[src/rtl/verificador_tiro.sv]
// verificador_tiro: shot checker for the battleship game.
// Reads the five confirmed map rows and classifies every opponent shot as a
// hit, miss, repeat or invalid. It also tracks the cells already fired, the
// shots left and the hit count, and declares victory or defeat.
//
// Ports:
//   clk_i, rst_ni               clock and async active-low reset
//   enable_i                    attack phase; shots are ignored while low
//   novo_jogo_i                 synchronous clear of all game state
//   mapa0_i..mapa4_i [6:0]      map rows, bit (6-c) = column c, 1 = ship
//   linha_i, coluna_i [2:0]     shot coordinate
//   atirar_i                    fire button (debounced level, rising edge acts)
//   acerto_o/erro_o/repetido_o/invalido_o   one-clock result pulses
//   tiros0_o..tiros4_o [6:0]    cells already fired (same layout as mapa)
//   tiros_restantes_o [4:0]     valid shots left
//   acertos_o [5:0]             hits so far
//   vitoria_o, derrota_o        end-of-game levels
//   ocupado_o                   high while a shot is being evaluated
module verificador_tiro #(
    parameter int MAX_TIROS = 15
) (
    input  logic       clk_i,
    input  logic       rst_ni,
    input  logic       enable_i,
    input  logic       novo_jogo_i,
    input  logic [6:0] mapa0_i,
    input  logic [6:0] mapa1_i,
    input  logic [6:0] mapa2_i,
    input  logic [6:0] mapa3_i,
    input  logic [6:0] mapa4_i,
    input  logic [2:0] linha_i,
    input  logic [2:0] coluna_i,
    input  logic       atirar_i,
    output logic       acerto_o,
    output logic       erro_o,
    output logic       repetido_o,
    output logic       invalido_o,
    output logic [6:0] tiros0_o,
    output logic [6:0] tiros1_o,
    output logic [6:0] tiros2_o,
    output logic [6:0] tiros3_o,
    output logic [6:0] tiros4_o,
    output logic [4:0] tiros_restantes_o,
    output logic [5:0] acertos_o,
    output logic       vitoria_o,
    output logic       derrota_o,
    output logic       ocupado_o
);

    typedef enum logic [1:0] {OCIOSO, VERIFICA, FIM} estado_t;

    typedef struct packed {
        logic acerto;
        logic erro;
        logic repetido;
        logic invalido;
    } pulsos_t;

    estado_t          estado_q, estado_d;
    logic             atirar_q;
    logic [2:0]       lin_q, lin_d, col_q, col_d;
    logic [4:0][6:0]  tiros_q, tiros_d;
    logic [4:0]       rest_q, rest_d;
    logic [5:0]       acertos_q, acertos_d;
    logic             vitoria_q, vitoria_d, derrota_q, derrota_d;
    pulsos_t          pulsos_q, pulsos_d;

    logic [4:0][6:0]  mapa;
    logic             borda;
    logic [2:0]       bit_col;

    assign mapa    = {mapa0_i, mapa1_i, mapa2_i, mapa3_i, mapa4_i};
    // Row r sits at index 4-r of the packed arrays so row 0 maps to the top slice.
    assign borda   = atirar_i & ~atirar_q;
    assign bit_col = 3'd6 - col_q;

    always_comb begin
        estado_d  = estado_q;
        lin_d     = lin_q;
        col_d     = col_q;
        tiros_d   = tiros_q;
        rest_d    = rest_q;
        acertos_d = acertos_q;
        vitoria_d = vitoria_q;
        derrota_d = derrota_q;
        pulsos_d  = '0;

        case (estado_q)
            OCIOSO: begin
                if (borda && enable_i) begin
                    lin_d    = linha_i;
                    col_d    = coluna_i;
                    estado_d = VERIFICA;
                end
            end
            VERIFICA: begin
                estado_d = OCIOSO;
                if (lin_q > 3'd4 || col_q > 3'd6) begin
                    pulsos_d.invalido = 1'b1;
                end else if (tiros_q[3'd4 - lin_q][bit_col]) begin
                    pulsos_d.repetido = 1'b1;
                end else begin
                    tiros_d[3'd4 - lin_q][bit_col] = 1'b1;
                    if (rest_q != 5'd0) rest_d = rest_q - 5'd1;
                    if (mapa[3'd4 - lin_q][bit_col]) begin
                        pulsos_d.acerto = 1'b1;
                        if (acertos_q != 6'd35) acertos_d = acertos_q + 6'd1;
                    end else begin
                        pulsos_d.erro = 1'b1;
                    end
                    // Victory wins over defeat when the last shot sinks the last cell.
                    if (pulsos_d.acerto && (mapa != '0) && ((tiros_d & mapa) == mapa)) begin
                        vitoria_d = 1'b1;
                        estado_d  = FIM;
                    end else if (rest_d == 5'd0) begin
                        derrota_d = 1'b1;
                        estado_d  = FIM;
                    end
                end
            end
            FIM: ;
            default: estado_d = OCIOSO;
        endcase
    end

    always_ff @(posedge clk_i or negedge rst_ni) begin
        if (!rst_ni) begin
            estado_q  <= OCIOSO;
            atirar_q  <= 1'b0;
            lin_q     <= '0;
            col_q     <= '0;
            tiros_q   <= '0;
            rest_q    <= 5'(MAX_TIROS);
            acertos_q <= '0;
            vitoria_q <= 1'b0;
            derrota_q <= 1'b0;
            pulsos_q  <= '0;
        end else if (novo_jogo_i) begin
            estado_q  <= OCIOSO;
            atirar_q  <= 1'b0;
            lin_q     <= '0;
            col_q     <= '0;
            tiros_q   <= '0;
            rest_q    <= 5'(MAX_TIROS);
            acertos_q <= '0;
            vitoria_q <= 1'b0;
            derrota_q <= 1'b0;
            pulsos_q  <= '0;
        end else begin
            estado_q  <= estado_d;
            atirar_q  <= atirar_i;
            lin_q     <= lin_d;
            col_q     <= col_d;
            tiros_q   <= tiros_d;
            rest_q    <= rest_d;
            acertos_q <= acertos_d;
            vitoria_q <= vitoria_d;
            derrota_q <= derrota_d;
            pulsos_q  <= pulsos_d;
        end
    end

    assign acerto_o          = pulsos_q.acerto;
    assign erro_o            = pulsos_q.erro;
    assign repetido_o        = pulsos_q.repetido;
    assign invalido_o        = pulsos_q.invalido;
    assign tiros0_o          = tiros_q[4];
    assign tiros1_o          = tiros_q[3];
    assign tiros2_o          = tiros_q[2];
    assign tiros3_o          = tiros_q[1];
    assign tiros4_o          = tiros_q[0];
    assign tiros_restantes_o = rest_q;
    assign acertos_o         = acertos_q;
    assign vitoria_o         = vitoria_q;
    assign derrota_o         = derrota_q;
    assign ocupado_o         = (estado_q == VERIFICA);

endmodule

[config.mk]
export PLATFORM = asap7
export DESIGN_NAME = verificador_tiro
export DESIGN_NICKNAME = d
export VERILOG_FILES = /design/src/rtl/verificador_tiro.sv
export SDC_FILE = /design/constraint.sdc
export NUM_CORES = 1
export LEC_CHECK = 0
export BUFFER_PORTS_ARGS = -buffer_cell BUFx2_ASAP7_75t_R
export CAP_MARGIN = 20
export CORE_MARGIN = 2
export CORE_UTILIZATION = 50
export CORNER = BC
export CTS_CLUSTER_SIZE = 28
export DETAILED_ROUTE_END_ITERATION = 16
export GPL_TIMING_DRIVEN = 0
export MAX_ROUTING_LAYER = M5
export PLACE_DENSITY_LB_ADDON = 0.05
export SLEW_MARGIN = 30
export SYNTH_ARGS = -nofsm -noshare
export SYNTH_HDL_FRONTEND = slang
export SYNTH_SLANG_ARGS = --single-unit
[constraint.sdc]
# times in ps, capacitances in fF
create_clock -name clk_i -period 280 [get_ports clk_i]
set_input_delay 0 -clock clk_i [delete_from_list [all_inputs] [get_ports clk_i]]
set_output_delay 0 -clock clk_i [all_outputs]
set_load 1 [all_outputs]
==> results of run 1 <==
[Yosys cell counts, drive strengths merged]
master	number
AND2	18
AND3	16
AND4	8
AND5	4
AO21	13
AO211	1
AO22	1
AO31	1
AO32	10
AO33	1
AOI21	37
AOI211	3
AOI22	1
AOI221	1
BUF	36
DFFASRHQN	61
INV	77
NAND2	34
NOR2	4
NOR3	1
OA21	14
OA211	57
OA33	1
OAI21	2
OAI22	1
OR2	4
OR3	55
OR4	12
OR5	5
TIEHI	1
XNOR2	4
[sequential cells by signal, indices dropped and copies added, names as in the netlist]
name and count:
acerto_o 1, acertos_o 6, atirar_q 1, col_q 3, derrota_o 1, erro_o 1
estado_q 2, invalido_o 1, lin_q 3, repetido_o 1, tiros0_o 7, tiros1_o 7
tiros2_o 7, tiros3_o 7, tiros4_o 7, tiros_restantes_o 5, vitoria_o 1
[layer usage]
metal  track usage [%]  wire length, um  up-vias  part of all wire (%)
M6                   -                0        0                     0
M3                19.0              862      513                    45
M4                3.09              268      100                    14
M5                3.95              120        0                   6.3
M1                   -                -     2079                     -
M2                22.5              667     3092                    35
M7                   -                0        -                     0
[cells by family (layout without fill, tap and decap cells)]
logic type	count (synthesis)	in the layout	share of synthesized area (%)
AND/OR/NAND/NOR	161	162	24.1
AO/OA/AOI/OAI	144	144	26.9
buffers and inverters	113	268	11.0
flip-flops	61	61	36.8
XOR/XNOR	4	4	1.05
other	1	61	0.0697
[final timing paths]
kind	depth (start not counted)	slack (ps)	end
worst max-delay path	11	-10	tiros_restantes_o[4]$_DFFE_PN0P_
worst min-delay path	5	2	estado_q[0]$_DFFE_PN0P_
worst max register to register	11	-10	tiros_restantes_o[4]$_DFFE_PN0P_
worst min register to register	1	39	derrota_o$_DFFE_PN0P_
max in group asynchronous	7	216	tiros_restantes_o[0]$_DFFE_PN1P_
min in group asynchronous	6	10	acerto_o$_DFF_PN0_
[worst register-to-register path, stage by stage (launching register included)]
cell and delay, ps:
DFFASRHQNx1 56, BUFx3 25, BUFx6f 16, NAND2x1 9, OA21x2 18, AOI211x1 14, OR4x1 28, AO33x2 40
NAND2x2 24, BUFx6f 18, OR3x1 12, AND3x1 18
[what timing repair did]
action | 4_1_cts | 5_1_grt
endpoints found under the setup margin | 40 | 51
setup buffers | 11 | 0
resized for setup | 15 | 1
gates cloned | 2 | 0
pin swaps | 21 | 2
endpoints found under the hold margin | 22 | 61
hold buffers | 24 | 5
[area by class of cell]
| cell class | instances | share of cell area [%] |
|---|---|---|
| clock buffers | 14 | 1.84 |
| inverters | 77 | 4.32 |
| tie cells | 61 | 3.30 |
| clock inverters | 1 | 0.0901 |
| multi-input cells | 310 | 40.7 |
| flip-flops and latches | 61 | 28.6 |
| repair buffers | 141 | 13.7 |
| well taps | 80 | 2.88 |
| plain buffers | 35 | 4.54 |
[layout by cell type (no fill, tap or decap), drive strengths merged, types with 2 or more instances in the layout]
master,count
BUF,190
INV,78
DFFASRHQN,61
TIEHI,61
OA211,57
OR3,55
AOI21,37
NAND2,34
AND2,19
AND3,16
OA21,14
AO21,13
OR4,12
AO32,10
AND4,8
OR5,5
NOR2,4
XNOR2,4
OR2,4
AND5,4
AOI211,3
OAI21,2
[per-stage QoR]
| step | std cells | setup WS, ps | util, % | setup TNS, ps | hold WS, ps |
|---|---|---|---|---|---|
| finish | 780 | -9.67 | 67.4 | -290 | 1.95 |
| global route | 780 | -14.0 | 67.4 | -507 | 1.43 |
| CTS | 773 | -6.10 | 66.5 | -131 | 0.230 |
| detailed placement | 722 | -19.4 | 62.3 | -104 | 15.4 |
| global placement | 722 | -20.3 | 62.3 | -107 | 15.0 |
| floorplan | 544 | 9.16 | - | 0 | -25.8 |
[power by group through the flow]
stage	registers (mW)	logic, mW	clock network, mW
3_5_place_dp	0.200	0.163	0
6_report	0.195	0.188	0.242
5_1_grt	0.195	0.194	0.254
4_1_cts	0.195	0.180	0.243
2_1_floorplan	0.200	0.121	0
3_3_place_gp	0.200	0.163	0
==> summary.md, run 1 <==
| Metric | Value |
|---|---|
| Clk pwr share | 38.7% |
| Crit. Startpoint | lin_q[1]$_DFFE_PN0P_ |
| CP endpoint kind | flop |
| Area grow syn2layout | 28.9% |
| Initial core utilization | 52.2% |
| Via count | between 5000 and 6000 |
| Internal power | 0.404 mW |
| RSZ-0062 raised after global routing | true |
| Net switching power figure | about 0.22 mW |
| Worst reg2reg path startpoint | lin_q[1]$_DFFE_PN0P_ |
| CP Data Arrival Time | 323 ps |
| Warnings, synthesis | 1 |
| Slew headroom | 82.5% |
| Fin nets | between 700 and 800 |
| Vias in the first global route | slightly above 5000 |
| Final Worst Setup Slack | -9.67 ps |
| Largest net degree at the start of global routing | 62 |
| H-tree lvl count | 3 |
| Layout cell share with drive strength beyond 1 | 44.3% |
| Min Tclk post-route | 290 ps |
| FILL cells | 691 |
| Worst Path Buf+Inv | 3 |
| IO buf count | slightly below 100 |
| DR vias/cell | 7.42 |
| Die Ht | 15.2 um |
| Failing checks | setup timing |
| Die ar. | 231 um^2 |
| Io pins | between 90 and 100 |
| ANT cells | 0 |
| CTS tree | done |
| Grt ovf | 0 |
| Sw frac | between 30% and 40% |
| CP max-delay cell | DFFASRHQNx1 |
| Worst-skew pair later-pin latency | 47 ps |
| Cell taking the most area after synthesis | DFFASRHQNx1 |
| Cell Area, Placed | between 70 and 80 um^2 |
| Maximum vdd drop | 0.00408 V |
| Placer Congestion | between 0.7 and 0.8 |
| Cell mode on critical path | BUFx6f |
| Crit path cell chain | BUFx3, BUFx6f, NAND2x1, OA21x2, AOI211x1, OR4x1, AO33x2, NAND2x2, BUFx6f, OR3x1, AND3x1 |
| Lkg Pwr | 46.3 nW |
| Final setup viols | 48 |
| Startpoint Class | flop |
| Synthesized area per cell | 0.130 um^2 |
| Gate power share | between 30% and 40% |
| Pre-antenna DRT Iters | 4 |
| Hold Violations, Final | 0 |
| Overall Global Routing Usage | about 13% |
| Finished layout cell area | approximately 81 um^2 |
| Num CTS Buffers | 9 |
| Max cap viols | 0 |
| Post-route ant nets | 0 |
| DIE WIDTH | between 15 and 20 um |
| DRT iter0 DRCs | 253 |
| Register bit total from synthesis | about 60 |
| Crit share post-route | 103% |
| Core Area | around 120 um^2 |
| Seq/Total Area, Yosys | a little under two fifths |
| First-pass GRT wire length | around 2.9 mm |
| CP peak stage delay | 56 ps |
| Post-synthesis cell type count | 44 |
| Maximum clock insertion buffer count | 2 |
| Mapped Area | between 60 and 70 um^2 |
| Syn Inst Count | 484 |
| Hold Startpoint | atirar_i |
| Share of the synthesized area in the top cell type | between 30% and 40% |
| Least-Margin Pin Slew | approximately 56 ps |
| Fmax | about 3500 MHz |
| HPWL Detailed | roughly 1.5 mm |
| Pwr Density | a little under 8000 mW/mm^2 |
| Critical Path RT | between 300 and 400 ps |
| # clock sinks | 61 |
| CP top delay family | simple AND/OR/NAND/NOR gates |
| Routed len/inst | approximately 2.5 um |
| Multi-input gate area | about 33 um^2 |
| Worst-path clk slew | roughly 15 ps |
| Worst clock skew | ~3.5 ps |
| Total power | 0.625 mW |
| Drt drc | 0 |
| Register Area | ~23 um^2 |
| Placement Rows | 40 |
| Clock root buffer | BUFx4 |
| CP max FO | 6 |
| Setup Crit Path Kind | reg -> reg |
| Drt total wl | between 1.5 and 2 mm |
| Reg power frac | a little under a third |
| Hold/Removal Path Class | in -> reg |
| Status | finished with violations |
| Area contributors post-synth | DFFASRHQNx1 (37%), OA211x2 (11%), OR3x1 (7.7%) |
| Fin. max-slew vios | 0 |
No activity file was read; power rests on OpenSTA's default activity.
==> run 2, diff against run 1 <==
--- a/config.mk
+++ b/config.mk
@@ -8,7 +8,7 @@
 export BUFFER_PORTS_ARGS = -buffer_cell BUFx2_ASAP7_75t_R
 export CAP_MARGIN = 20
 export CORE_MARGIN = 2
-export CORE_UTILIZATION = 50
+export CORE_UTILIZATION = 38
 export CORNER = BC
 export CTS_CLUSTER_SIZE = 28
 export DETAILED_ROUTE_END_ITERATION = 16
==> summary.md, run 2 (synthesis results as in run 1) <==
| Metric | Value |
|---|---|
| Fin. max-slew vios | 0 (unchanged) |
| Largest net degree at the start of global routing | 62 (unchanged) |
| ANT cells | 0 (unchanged) |
| Num CTS Buffers | 9 (unchanged) |
| Die ar. | 284 um^2 (+23%) |
| RSZ-0062 raised after global routing | true |
| CTS tree | done |
| Lkg Pwr | 49.3 nW (+6.5%) |
| DRT iter0 DRCs | 225 (-11%) |
| Final setup viols | 9 (-81%) |
| H-tree lvl count | 3 (unchanged) |
| Failing checks | setup timing |
| Worst-path clk slew | 16 ps (+2 ps) |
| Placement Rows | 47 (+18%) |
| Grt ovf | 0 (unchanged) |
| Placer Congestion | 0.728 (+1.7%) |
| CP Data Arrival Time | 325 ps (+2 ps) |
| Die Ht | 16.9 um (+11%) |
| Clock root buffer | BUFx4 |
| Initial core utilization | 38.6% (-14 points) |
| M4 WL post-DR | 222 um (-17%) |
| First-pass GRT wire length | 3.11 mm (+8.9%) |
| Layout cell share with drive strength beyond 1 | 45.8% (+1.5 points) |
| Highest Signal Layer | M5 |
| Wire length on M2 | 811 um (+22%) |
| Via count | 5843 (+1.0%) |
| CP peak stage delay | 44 ps (-12 ps) |
| IO buf count | 98 (unchanged) |
| Pre-antenna DRT Iters | 4 (unchanged) |
| Routed len/inst | 2.63 um (+6.8%) |
| Pwr Density | 8060 mW/mm^2 (+4.3%) |
| Setup Crit Path Kind | reg -> reg |
| CP max-delay cell | DFFASRHQNx1 |
| Fin nets | 760 (+2.4%) |
| Hold Violations, Final | 0 (unchanged) |
| CP top delay family | simple AND/OR/NAND/NOR gates |
| Critical Path RT | 321 ps (+8 ps) |
| Post-route ant nets | 0 (unchanged) |
| Overall Global Routing Usage | 11.6% (-1.2 points) |
| Commonest non-fill, non-tap cell in the layout | BUFx2 |
| Final Hold Slack | 1.73 ps (-0.220 ps) |
| CP endpoint kind | flop |
| Fmax | 3530 MHz (+2.2%) |
| Worst-skew pair later-pin latency | 47 ps (about the same) |
| Crit path cell chain | BUFx3, BUFx6f, BUFx6f, OR3x2, BUFx6f, OA211x2, OR4x1, OR4x1, NOR3x1, BUFx3, OAI22x1 |
| Setup TNS | -18.0 ps (+272 ps) |
| Cell Area, Placed | 75.3 um^2 (+0.55%) |
| Status | finished with violations |
| Max cap viols | 0 (unchanged) |
| DIE WIDTH | 16.9 um (+11%) |
| DR vias/cell | 7.19 (-3.1%) |
| Drt total wl | 2.14 mm (+11%) |
| Worst clock skew | 2.99 ps (-0.540 ps) |
| CP max FO | 10 (+4) |
| Slew headroom | 80.8% (-1.7 points) |
| DR WL M3 | 1.01 mm (+17%) |
| Least-Margin Pin Slew | 61.5 ps (+5.41 ps) |
| HPWL Detailed | 1.58 mm (+8.7%) |
| Final Worst Setup Slack | -3.48 ps (+6.20 ps) |
| Vias in the first global route | 5316 (+2.4%) |
| Drt drc | 0 (unchanged) |
| Maximum clock insertion buffer count | 2 (unchanged) |
| Hold/Removal Path Class | in -> reg |
| Area grow syn2layout | 33.0% |
| Min Tclk post-route | 283 ps (-6.20 ps) |
| Maximum vdd drop | 0.00231 V (-43%) |
| Startpoint Class | flop |
| Finished layout cell area | 83.5 um^2 (+3.1%) |
| Most frequent cells in the layout | BUFx2 (143), INVx1 (71), DFFASRHQNx1 (61), TIEHIx1 (61), OA211x2 (57) |
| # clock sinks | 61 (unchanged) |
| Crit share post-route | 101% (-2.2 points) |
| Core Area | 162 um^2 (+35%) |
| Non-Filler Instances | 813 (+4.2%) |
| Worst Path Buf+Inv | 5 (+2) |
| Cell mode on critical path | BUFx6f |
| Io pins | 99 (unchanged) |
| Dpl cells | 736 (+1.9%) |
## run 2: cell count changes in the layout (fill, tap and decap cells not counted)
cell | before | now
BUFx8 | 2 | 1
BUFx4f | 2 | 4
INVx4 | 1 | 2
AND2x2 | 18 | 16
BUFx12 | 0 | 2
AND2x4 | 1 | 2
BUFx2 | 145 | 143
BUFx16f | 2 | 1
BUFx12f | 0 | 2
BUFx3 | 14 | 31
## run 2: layout make-up
cell class / instances / area, um^2
Clock buffer: 14 / 1.71
Sequential cell: 61 / 23.1
Multi-Input combinational cell: 309 / 32.9
Inverter: 77 / 3.50
Tap cell: 94 / 2.74
Timing Repair Buffer: 160 / 12.7
Buffer: 35 / 3.91
Fill cell: 955 / 79.0
Tie cell: 61 / 2.67
Clock inverter: 2 / 0.160
## run 2: power by group
part	total, mW	switching [mW]	internal (mW)
Sequential	0.195	0.00329	0.191
Combinational	0.198	0.103	0.0951
Clock	0.279	0.126	0.153
## run 2: worst reg2reg max path, stage by stage (launching register included)
cell         delay [ps]
DFFASRHQNx1          44
BUFx3                20
BUFx6f               17
BUFx6f               17
OR3x2                33
BUFx6f               19
OA211x2              24
OR4x1                28
OR4x1                33
NOR3x1               18
BUFx3                17
OAI22x1               8
## run 2: worst paths after layout
path | start | to | slack (ps) | cells past startpoint
max | lin_q[1]$_DFFE_PN0P_ | derrota_o$_DFFE_PN0P_ | -3 | 11
min reg2reg | derrota_o$_DFFE_PN0P_ | derrota_o$_DFFE_PN0P_ | 40 | 1
max reg2reg | lin_q[1]$_DFFE_PN0P_ | derrota_o$_DFFE_PN0P_ | -3 | 11
min | coluna_i[1] | col_q[1]$_DFFE_PN0P_ | 2 | 5
min in group asynchronous | rst_ni | tiros0_o[5]$_DFFE_PN0P_ | 12 | 6
max in group asynchronous | rst_ni | tiros_restantes_o[0]$_DFFE_PN1P_ | 231 | 6
## run 2: what timing repair did
item / in CTS / in global routing
hold endpoints to repair: 33 / 18
endpoints found under the setup margin: 43 / 45
setup buffers: 27 / 1
hold buffers: 26 / 4
pin swaps: 13 / 5
gates resized for setup: 23 / 4
cloned: 1 / 1
## run 2: per-layer routing
metal / GRT usage (%) / vias to the layer above
M1: - / 2114
M2: 20.4 / 3236
M3: 17.5 / 409
M4: 2.96 / 84
M5: 2.74 / 0
M6: - / 0
M7: - / -
## run 2: stage by stage
step                      util (%)  setup slack (ps)  power, mW
final                         51.4             -3.48      0.672
after detailed placement      46.4             -21.9      0.366
after CTS                     50.6           -0.0307      0.668
after global placement        46.4             -22.2      0.366
after global routing          51.4             -8.53      0.694
after floorplan                  -              9.16      0.321
==> run 3, diff against run 2 <==
--- a/config.mk
+++ b/config.mk
@@ -8,7 +8,7 @@
 export BUFFER_PORTS_ARGS = -buffer_cell BUFx2_ASAP7_75t_R
 export CAP_MARGIN = 20
 export CORE_MARGIN = 2
-export CORE_UTILIZATION = 38
+export CORE_UTILIZATION = 45
 export CORNER = BC
 export CTS_CLUSTER_SIZE = 28
 export DETAILED_ROUTE_END_ITERATION = 16
==> constraint.sdc (replaced) <==
# times in ps, capacitances in fF
create_clock -name clk_i -period 280 [get_ports clk_i]
set_input_delay 0 -clock clk_i [delete_from_list [all_inputs] [get_ports clk_i]]
set_output_delay 0 -clock clk_i [all_outputs]
set_load 5 [all_outputs]
==> summary.md, run 3 (synthesis results as in run 1) <==
| Metric | Value |
|---|---|
| Num CTS Buffers | 9 (unchanged) |
| Placement Rows | 43 (-8.5%) |
| Startpoint Class | flop |
| Layout cell share with drive strength beyond 1 | 45.0% (-0.77 points) |
| Internal power | 0.412 mW (-6.3%) |
| Grt ovf | 0 (unchanged) |
| CP Data Arrival Time | 322 ps (-3 ps) |
| Core Area | 136 um^2 (-16%) |
| IO buf count | 98 (unchanged) |
| Hold/Removal Path Class | in -> async |
| Pwr Density | 7760 mW/mm^2 (-3.7%) |
| Initial core utilization | 46.1% (+7.5 points) |
| Worst-skew pair later-pin latency | 47 ps (about the same) |
| DIE WIDTH | 15.8 um (-6.2%) |
| Final Worst Setup Slack | -8.93 ps (-5.46 ps) |
| Via count | 5927 (+1.4%) |
| Fin. max-slew vios | 0 (unchanged) |
| Final setup viols | 49 (+40) |
| Overall Global Routing Usage | 12.3% (+0.68 points) |
| Vias in the first global route | 5272 (-0.83%) |
| Crit path cell chain | BUFx3, AND2x4, NAND2x1, OA211x2, OR4x1, OR5x1, OR4x1, NOR3x1, AO22x2 |
| DRT iter0 DRCs | 190 (-16%) |
| Net switching power figure | 0.225 mW (-3.2%) |
| Reg2reg path depth | 9 (-2) |
| Non-Filler Instances | 795 (-2.2%) |
| Cell Area, Placed | 75.0 um^2 (-0.31%) |
| Most frequent cells in the layout | BUFx2 (142), INVx1 (71), DFFASRHQNx1 (61), TIEHIx1 (61), OA211x2 (57) |
| CP peak stage delay | 57 ps (+13 ps) |
| CP endpoint kind | flop |
| Maximum clock insertion buffer count | 2 (unchanged) |
| Largest net degree at the start of global routing | 62 (unchanged) |
| Dpl cells | 728 (-1.1%) |
| Routed len/inst | 2.49 um (-5.2%) |
| Least-Margin Pin Slew | 58.1 ps (-3.37 ps) |
| Setup TNS | -225 ps (-207 ps) |
| Total power | 0.637 mW (-5.3%) |
| CTS tree | done |
| Clock root buffer | BUFx4 |
| H-tree lvl count | 3 (unchanged) |
| HPWL Detailed | 1.49 mm (-6.0%) |
| Lkg Pwr | 47.6 nW (-3.6%) |
| First-pass GRT wire length | 2.93 mm (-5.9%) |
| Worst-path clk slew | 15 ps (about the same) |
| Fmax | 3460 MHz (-1.9%) |
| Status | finished with violations |
| Hold Violations, Final | 0 (unchanged) |
| Maximum vdd drop | 0.00333 V (+44%) |
| Area grow syn2layout | 30.8% |
| Reg power frac | 30.6% (+1.7 points) |
| ANT cells | 0 (unchanged) |
| FILL cells | 833 (-13%) |
| Post-route ant nets | 0 (unchanged) |
| CP max FO | 8 (-2) |
| Placer Congestion | 0.716 (-1.6%) |
| Clk pwr share | 38.5% (-3.1 points) |
| Die Ht | 15.8 um (-6.2%) |
| DR vias/cell | 7.46 (+3.7%) |
| Crit share post-route | 103% (+1.9 points) |
| CP max-delay cell | DFFASRHQNx1 |
| Min Tclk post-route | 289 ps (+5.46 ps) |
| Sw frac | 35.4% (+0.74 points) |
| Io pins | 99 (unchanged) |
| Drt drc | 0 (unchanged) |
| Slew headroom | 81.8% (+1.1 points) |
| Fin nets | 752 (-1.1%) |
| Failing checks | setup timing |
| RSZ-0062 raised after global routing | true |
| Pre-antenna DRT Iters | 4 (unchanged) |
| Finished layout cell area | 82.1 um^2 (-1.6%) |
| Critical Path RT | 313 ps (-8 ps) |
| Setup Crit Path Kind | reg -> reg |
| Die ar. | 250 um^2 (-12%) |
| Cell mode on critical path | OR4x1 |
| Worst clock skew | 3.15 ps (+0.162 ps) |
| Max cap viols | 0 (unchanged) |
| Commonest non-fill, non-tap cell in the layout | BUFx2 |
| # clock sinks | 61 (unchanged) |
| Gate power share | 30.9% (+1.4 points) |
| Drt total wl | 1.98 mm (-7.3%) |
run 3: power by group through the flow:
stage | logic (mW) | registers (mW) | clock network, mW
5_1_grt | 0.204 | 0.195 | 0.257
4_1_cts | 0.187 | 0.195 | 0.246
3_3_place_gp | 0.166 | 0.200 | 0
3_5_place_dp | 0.166 | 0.200 | 0
6_report | 0.197 | 0.195 | 0.245
2_1_floorplan | 0.124 | 0.200 | 0
run 3: final timing paths:
kind | start | end | slack, ps
setup / recovery | lin_q[1]$_DFFE_PN0P_ | vitoria_o$_DFFE_PN0P_ | -9
hold / removal | rst_ni | tiros0_o[5]$_DFFE_PN0P_ | 2
setup reg to reg | lin_q[1]$_DFFE_PN0P_ | vitoria_o$_DFFE_PN0P_ | -9
hold reg to reg | derrota_o$_DFFE_PN0P_ | derrota_o$_DFFE_PN0P_ | 39
max in group asynchronous | rst_ni | tiros_restantes_o[1]$_DFFE_PN1P_ | 242
min in group clk_i | coluna_i[1] | col_q[1]$_DFFE_PN0P_ | 3
run 3: routing by layer:
layer / track usage, % / vias up / routed length [um]
M7: - / - / 0
M6: - / 0 / 0
M5: 3.10 / 0 / 100
M4: 3.11 / 80 / 256
M3: 17.6 / 487 / 900
M2: 22.4 / 3263 / 723
M1: - / 2097 / -
run 3: final cells by class:
cell class	instances	area, um^2	area share (%)
inverter	77	3.50	4.26
buffer	35	3.81	4.63
timing repair buffer	151	11.9	14.5
clock inverter	1	0.0729	0.0888
tie	61	2.67	3.25
clock buffer	13	1.47	1.79
multi-input combinational	310	33.0	40.2
sequential	61	23.1	28.2
tap	86	2.51	3.05
run 3: timing repair:
action / in CTS / in global routing
resized for setup: 25 / 0
setup buffers: 15 / 6
cloned: 2 / 0
endpoints found under the setup margin: 40 / 51
pin swaps: 9 / 6
hold endpoints to repair: 26 / 29
hold buffers: 25 / 4
run 3: critical path, delay by kind of cell (launching register included):
kind	cells	cell delay, ps
and+or+nand+nor	6	147
DFF	1	57
AOI/OAI and AO/OA	2	48
buffers and inverters	1	21
run 3: through the flow:
stage	worst slack, ps	hold WS (ps)	util [%]
finish	-8.93	2.03	60.4
floorplan	9.13	-25.8	-
global placement	-20.2	14.9	55.2
global route	-13.5	1.67	60.4
detailed placement	-18.0	15.3	55.2
CTS	-5.26	0.635	59.3
